## src/rtl/interrupt_fsm.sv

```systemverilog
// Interrupt entry sequencer: on a pending request it stalls fetch, injects pushes
// of PC and flags, loads the vector address, then drains the pipeline with NOPs.
module interrupt_fsm #(
  parameter logic [31:0] VECTOR_ADDR  = 32'h0000_0010,
  parameter logic [15:0] NOP_INSTR    = 16'h0000,
  parameter logic [15:0] PUSH_INSTR   = 16'h2800,
  parameter int          DRAIN_CYCLES = 3
) (
  input  logic        clk,
  input  logic        reset,
  input  logic        intr,
  input  logic        busy,
  input  logic        rti,
  input  logic [31:0] pc_current,
  input  logic [4:0]  ccr_current,
  output logic [15:0] out,
  output logic [15:0] push_data,
  output logic        stall,
  output logic        change_pc_int,
  output logic [31:0] pc,
  output logic        in_isr
);

  typedef enum logic [2:0] {
    IDLE, PUSH_HI, PUSH_LO, PUSH_CCR, JUMP, DRAIN
  } state_t;

  localparam logic [2:0] DRAIN_LAST = 3'(DRAIN_CYCLES - 1);

  state_t      state, state_nx;
  logic        pending;
  logic [31:0] saved_pc;
  logic [4:0]  saved_ccr;
  logic [2:0]  drain_cnt;
  logic        enter;

  assign enter = (state == IDLE) && pending && !busy && !in_isr;

  always_ff @(posedge clk) begin
    if (reset) begin
      state     <= IDLE;
      pending   <= 1'b0;
      in_isr    <= 1'b0;
      saved_pc  <= '0;
      saved_ccr <= '0;
      drain_cnt <= '0;
    end else begin
      state <= state_nx;
      // A new request landing on the entry edge stays pending for the next service
      if (intr)
        pending <= 1'b1;
      else if (enter)
        pending <= 1'b0;
      if (enter) begin
        saved_pc  <= pc_current;
        saved_ccr <= ccr_current;
      end
      if (state == JUMP)
        in_isr <= 1'b1;
      else if (rti && in_isr)
        in_isr <= 1'b0;
      drain_cnt <= (state == DRAIN) ? drain_cnt + 3'd1 : 3'd0;
    end
  end

  always_comb begin
    state_nx      = state;
    stall         = 1'b1;
    out           = NOP_INSTR;
    push_data     = 16'h0000;
    change_pc_int = 1'b0;
    pc            = 32'h0;
    unique case (state)
      IDLE: begin
        stall = 1'b0;
        if (enter) state_nx = PUSH_HI;
      end
      PUSH_HI: begin
        out       = PUSH_INSTR;
        push_data = saved_pc[31:16];
        state_nx  = PUSH_LO;
      end
      PUSH_LO: begin
        out       = PUSH_INSTR;
        push_data = saved_pc[15:0];
        state_nx  = PUSH_CCR;
      end
      PUSH_CCR: begin
        out       = PUSH_INSTR;
        push_data = {11'b0, saved_ccr};
        state_nx  = JUMP;
      end
      JUMP: begin
        change_pc_int = 1'b1;
        pc            = VECTOR_ADDR;
        state_nx      = DRAIN;
      end
      DRAIN: begin
        if (drain_cnt == DRAIN_LAST) state_nx = IDLE;
      end
      default: begin
        stall    = 1'b0;
        state_nx = IDLE;
      end
    endcase
  end

endmodule

```

## config.mk

```make
export PLATFORM = ihp-sg13g2
export DESIGN_NAME = interrupt_fsm
export DESIGN_NICKNAME = d
export VERILOG_FILES = /design/src/rtl/interrupt_fsm.sv
export SDC_FILE = /design/constraint.sdc
export NUM_CORES = 1
export LEC_CHECK = 0
export ABC_AREA = 1
export BUFFER_PORTS_ARGS = -buffer_cell sg13g2_buf_2
export CORE_MARGIN = 25
export CORE_UTILIZATION = 51
export CTS_CLUSTER_DIAMETER = 50
export CTS_CLUSTER_SIZE = 7
export DETAILED_ROUTE_END_ITERATION = 6
export PLACE_DENSITY = 0.8
export SLEW_MARGIN = 20
export SYNTH_ARGS = -nofsm -noshare
export SYNTH_HDL_FRONTEND = slang
export SYNTH_SLANG_ARGS = --single-unit
export TNS_END_PERCENT = 30
```

## constraint.sdc

```tcl
create_clock -name clk -period 1 [get_ports clk]
set_input_delay 0.15 -clock clk [delete_from_list [all_inputs] [get_ports clk]]
set_output_delay 0.15 -clock clk [all_outputs]
set_load 0.05 [all_outputs]
```

==> impl_metrics.py, run 1 <==
metrics = {
    "global_route": {
        "antenna_found_initial": 0,
        "grt_max_degree": 9,
        "grt_pass1_vias": 2458,
        "use_metal3": 0.107,
        "gr-total-overflow": 0,
        "metal4_usage": 0,
        "track_usage": 0.0726,
        "busiest_layer": "Metal2",
        "metal2_usage": 0.194,
        "grt_pass1_wl_microns": 17100,
    },
    "placed_design": {
        "port_buffers": 63,
        "dp_hpwl_microns": 9330,
        "finalWeightedCongestion": 0.542,
    },
    "routing": {
        "drt-initial-drc-count": 195,
        "ant_nets": 0,
        "vias_per_cell": 4.79,
        "drt_first_pass_iters": 4,
        "num_vias": 2455,
        "avgRoutedWirePerCell_microns": 22.7,
        "wirelength_microns": 11600,
        "drc": 0,
    },
    "die": {
        "rows": 25,
        "n_tap_cell": 0,
        "start_util": 0.529,
        "die_h_microns": 147,
        "ioPinCount": 109,
        "die_w_microns": 147,
        "die-area_sq_mm": 0.0217,
        "core_area_sq_mm": 0.00912,
    },
    "logic_synthesis": {
        "synth_seq_area_share": 0.457,
        "netlist.area_leader.share": 0.457,
        "synth_cell_types": 21,
        "syn_area_sq_mm": 0.00482,
        "avgSynthCellArea_sq_um": 13.5,
        "synth_top_area_cell": "dfrbpq_1",
        "synth_cells": 357,
        "synth-seq-cells": 45,
        "yosysWarnings": 1,
        "synth_area_leaders": "dfrbpq_1 46%, nor2_1 12%, nand3b_1 10%",
    },
    "final_layout": {
        "finish.utilization": 0.715,
        "layout-drive-gt1-share": 0.253,
        "fin_nets": 550,
        "diodes": 0,
        "layout_common_cells": "79 x nor2_1, 58 x buf_2, 53 x nand2_1",
        "final_common_cell": "nor2_1",
        "syn2layout_area_growth_pct": 35.4,
    },
    "critical_path": {
        "arrival_ns": 1.11,
        "criticalPathCategory": "reg2out",
        "crit_fanout": 8,
        "critPathRequiredTime_ns": 0.85,
        "end_kind": "output pin",
        "rr_startpoint": "state[1]$_SDFFE_PP0P_",
        "worstSetupStartpoint": "state[0]$_SDFFE_PP0P_",
        "start_kind": "register",
    },
    "power_and_ir_drop": {
        "design_power_total_uw": 4960,
        "vdd_ir_drop_max_mv": 9.35,
        "p_leak_uw": 0.198,
        "powerDensity_mw_per_mm2": 761,
    },
    "sta": {
        "fin_skew_ns": 0.00538,
        "drv_fanout": 0,
        "min_period_over_period": 1.26,
        "setup_ws_ns": -0.262,
        "hold_viol": 0,
        "finalSetupViolCount": 58,
        "fmax_mhz": 793,
        "relSlewSlack": 0.919,
        "finalCriticalPeriod_ns": 1.26,
        "max_slew.worst_pin.slew_ns": 0.202,
        "rsz0062_at_grt": "yes",
        "finalMaxSlewViolations": 0,
    },
    "clock_tree": {
        "cts_tree": "built",
        "clk_latency_ns": 0.23,
        "clkTransAtPathRegs_ns": 0.05,
        "cts_buffer_depth": 2,
        "numClockSinks": 45,
        "htreeDepth": 3,
        "cts_root_buffer": "buf_4",
        "cts-buffers-inserted": 9,
    },
    "hold_path": {
        "min_from": "reset",
        "min_path_type": "in2reg",
    },
    "outcome": {
        "run_status": "finished with violations",
        "violations": "setup timing",
    },
    "run": {
        "max_cap_viol_count": 0,
    },
}
cells in the mapped netlist:
master,count
buf_4,1
nor3_1,4
inv_1,22
xor2_1,1
nand2_2,1
o21ai_1,11
nand3b_1,39
a21oi_1,7
nand3_1,7
nor2_1,80
nand2_1,66
buf_8,4
nor2b_1,2
tiehi,1
dfrbpq_1,45
buf_1,55
nand2b_1,1
tielo,1
inv_2,1
buf_2,5
nor3_2,3
cells by family after synthesis:
kind of cell	count (synthesis)	share of synthesized area
simple gates	203	0.361
buf+inv	88	0.141
flops	45	0.457
compound gates	18	0.0339
other cells	2	0.00301
xor+xnor	1	0.00301
final timing paths:
| path | slack (ns) | endpoint | cells past startpoint |
|---|---|---|---|
| worst max-delay path | -0.26 | push_data[6] | 6 |
| worst min-delay path | 0.08 | state[1]$_SDFFE_PP0P_ | 2 |
| worst min register to register | 0.29 | drain_cnt[0]$_SDFF_PP0_ | 1 |
| worst max register to register | -0.11 | saved_pc[12]$_SDFFE_PP0P_ | 8 |
per-stage QoR:
stage	setup TNS (ns)	hold WS, ns	instances	instance area [sq um]	worst slack, ns
after detailed placement	-0.318	0.276	484	5920	-0.0582
after CTS	-3.93	0.0646	506	6370	-0.226
after global placement	0	0.277	484	5920	0.000324
after global routing	-11.22	0.0588	513	6520	-0.320
after floorplan	-2.27	0.203	445	5470	-0.135
final	-6.69	0.0753	513	6520	-0.262
critical path, cell delays in order (launching register included):
cell and delay, ns:
dfrbpq_2 0.22, inv_2 0.04, nor3_2 0.17, buf_8 0.15, nand2_2 0.05, o21ai_1 0.07, buf_4 0.18
registers in the layout (all words and copies together), names as in the netlist:
signal	flops
saved_pc	32
saved_ccr	5
drain_cnt	3
state	3
in_isr	1
pending	1
power breakdown:
part,switching [uW],internal (uW)
sequential,70.8,2650
clock,421,385
combinational,857,578
layout make-up:
| class | count | area (sq um) |
|---|---|---|
| clock buffers | 13 | 160 |
| clock inverters | 3 | 16.3 |
| fillers | 457 | 2590 |
| inverters | 23 | 143 |
| multi-input cells | 222 | 1980 |
| flip-flops and latches | 45 | 2210 |
| tie cells | 90 | 653 |
| repair buffers | 117 | 1360 |
layer usage:
layer,routed length (microns),vias up,part of all wire
Metal1,-,1324,-
Metal2,6380,1055,0.55
Metal3,4840,76,0.42
Metal4,418,0,0.036
Metal5,0,-,0
repair_timing:
action	CTS	global route
pin swaps	8	6
resized for setup	46	24
endpoints found under the setup margin	50	59
hold buffers	0	0
cloned	0	0
setup buffers	6	7
No activity file was read; power rests on OpenSTA's default activity.
==> run 2, diff against run 1 <==
--- a/config.mk
+++ b/config.mk
@@ -8,11 +8,11 @@
 export ABC_AREA = 1
 export BUFFER_PORTS_ARGS = -buffer_cell sg13g2_buf_2
 export CORE_MARGIN = 25
-export CORE_UTILIZATION = 51
+export CORE_UTILIZATION = 45
 export CTS_CLUSTER_DIAMETER = 50
 export CTS_CLUSTER_SIZE = 7
 export DETAILED_ROUTE_END_ITERATION = 6
-export PLACE_DENSITY = 0.8
+export PLACE_DENSITY = 0.71
 export SLEW_MARGIN = 20
 export SYNTH_ARGS = -nofsm -noshare
 export SYNTH_HDL_FRONTEND = slang
==> run 2 against run 1 <==
  * The flow still finishes with violations (setup timing)
  * First-iteration DRC count shrank 46%
  * Non-clock buffer count shrank 2
  * Final cell count shrank 1.2%
  * Sequential power is essentially flat
  * Count of clock-buffer cells in the layout shrank 4
  * Clock skew grew 0.00053 ns
  * Worst setup slack gained 0.052 ns
  * Die area grew 8.7%
  * Clock power shrank 8.6%
  * Worst hold slack lost 0.016 ns
  * Sequential cell count is the same
==> impl_metrics.py, run 2 (synthesis results as in run 1) <==
metrics = {
    "outcome": {
        "run_status": "finished with violations",
        "violations": "setup timing",
    },
    "final_layout": {
        "syn2layout_area_growth_pct": 33.9,
        "fin_cells": 507,
        "layout-drive-gt1-share": 0.239,
        "diodes": 0,
        "fin_nets": 548,
        "largest_register_ffs": 32,
        "layout_common_cells": "80 x nor2_1, 57 x nand2_1, 54 x buf_2",
        "top_regs": "saved_pc: 32 flops, saved_ccr: 5 flops",
        "final_common_cell": "nor2_1",
        "top_register": "saved_pc",
    },
    "critical_path": {
        "end_kind": "output pin",
        "r2r_cells": 8,
        "rr_startpoint": "state[1]$_SDFFE_PP0P_",
        "start_kind": "register",
        "critPathRequiredTime_ns": 0.85,
        "r2r-end": "saved_pc[20]$_SDFFE_PP0P_",
        "crit_fanout": 7,
        "criticalPathCategory": "reg2out",
        "ff2ff_setup_slack_ns": -0.07,
        "arrival_ns": 1.06,
        "worstSetupStartpoint": "state[0]$_SDFFE_PP0P_",
    },
    "hold_path": {
        "min_from": "reset",
        "worstHoldEndpoint": "state[1]$_SDFFE_PP0P_",
        "min_path_cells": 2,
        "min_path_type": "in2reg",
    },
    "sta": {
        "fin_skew_ns": 0.00592,
        "finalCriticalPeriod_ns": 1.21,
        "relSlewSlack": 0.924,
        "fin_tns_setup_ns": -4.87,
        "hold_ws_ns": 0.0592,
        "drv_fanout": 0,
        "rsz0062_at_grt": "yes",
        "finalMaxSlewViolations": 0,
        "finalSetupViolCount": 58,
        "hold_viol": 0,
        "fmax_mhz": 827,
        "setup_ws_ns": -0.210,
        "max_slew.worst_pin.slew_ns": 0.192,
        "min_period_over_period": 1.21,
    },
    "die": {
        "rows": 26,
        "ioPinCount": 109,
        "start_util": 0.477,
        "die-area_sq_mm": 0.0236,
        "core_area_sq_mm": 0.0101,
        "n_tap_cell": 0,
        "die_h_microns": 153,
        "die_w_microns": 153,
    },
    "global_route": {
        "grt_max_degree": 9,
        "grt_pass1_wl_microns": 16300,
        "antenna_found_initial": 0,
        "grt_pass1_vias": 2454,
        "track_usage": 0.0624,
        "gr-total-overflow": 0,
    },
    "run": {
        "max_cap_viol_count": 0,
    },
    "clock_tree": {
        "cts_root_buffer": "buf_4",
        "numClockSinks": 45,
        "cts-buffers-inserted": 9,
        "clk_latency_ns": 0.23,
        "clkTransAtPathRegs_ns": 0.05,
        "postCtsHoldBufs": 0,
        "cts_buffer_depth": 2,
        "htreeDepth": 3,
        "cts_tree": "built",
    },
    "routing": {
        "vias_per_cell": 4.77,
        "drt-initial-drc-count": 105,
        "drc": 0,
        "drt_first_pass_iters": 4,
        "ant_nets": 0,
        "num_vias": 2419,
        "wirelength_microns": 11100,
        "avgRoutedWirePerCell_microns": 21.9,
    },
    "power_and_ir_drop": {
        "powerDensity_mw_per_mm2": 754,
        "p_leak_uw": 0.262,
        "design_power_total_uw": 4870,
        "vdd_ir_drop_max_mv": 8.75,
    },
    "placed_design": {
        "placed_cells": 485,
        "dp_hpwl_microns": 9060,
        "finalWeightedCongestion": 0.548,
        "port_buffers": 63,
        "place_ws_ns": -0.0602,
    },
}
[run 2: routing by layer]
metal | routed length (microns) | track usage
Metal2 | 6120 | 0.160
Metal3 | 4750 | 0.0968
Metal4 | 213 | 0
Metal5 | 0 | 0
[run 2: worst max-delay path by stage]
stage,to,slack [ns]
after floorplan,push_data[10],-0.13
after global placement,saved_pc[28]$_SDFFE_PP0P_,-0.04
after detailed placement,saved_pc[28]$_SDFFE_PP0P_,-0.06
after CTS,push_data[8],-0.23
after global routing,push_data[6],-0.33
final,push_data[13],-0.21
[run 2: layout make-up]
type | count | area [sq um]
multi-input combinational | 222 | 1950
inverter | 23 | 143
clock buffer | 9 | 131
tie | 90 | 653
fill | 546 | 3640
clock inverter | 3 | 16.3
timing repair buffer | 115 | 1350
sequential | 45 | 2210
[run 2: power by group]
part	internal [uW]	total, uW	switching [uW]
clock	340	737	397
combinational	574	1410	835
sequential	2650	2720	69.0
total	3570	4870	1300
[run 2: timing repair]
action,4_1_cts,5_1_grt
setup buffers,2,9
pin swaps,9,7
resized for setup,46,21
gates cloned,0,0
endpoints found under the setup margin,58,58
endpoints found under the hold margin,0,0
[run 2: critical path, cell delays in order, from the launching register on]
cell,delay (ns)
dfrbpq_2,0.22
inv_2,0.04
nor3_2,0.16
buf_8,0.14
nand2_2,0.05
o21ai_1,0.05
buf_4,0.16
[run 2: per-stage QoR]
step	util	area [sq um]
floorplan	-	5470
global placement	0.582	5870
CTS	0.621	6270
global route	0.639	6450
finish	0.639	6450
detailed placement	0.582	5870
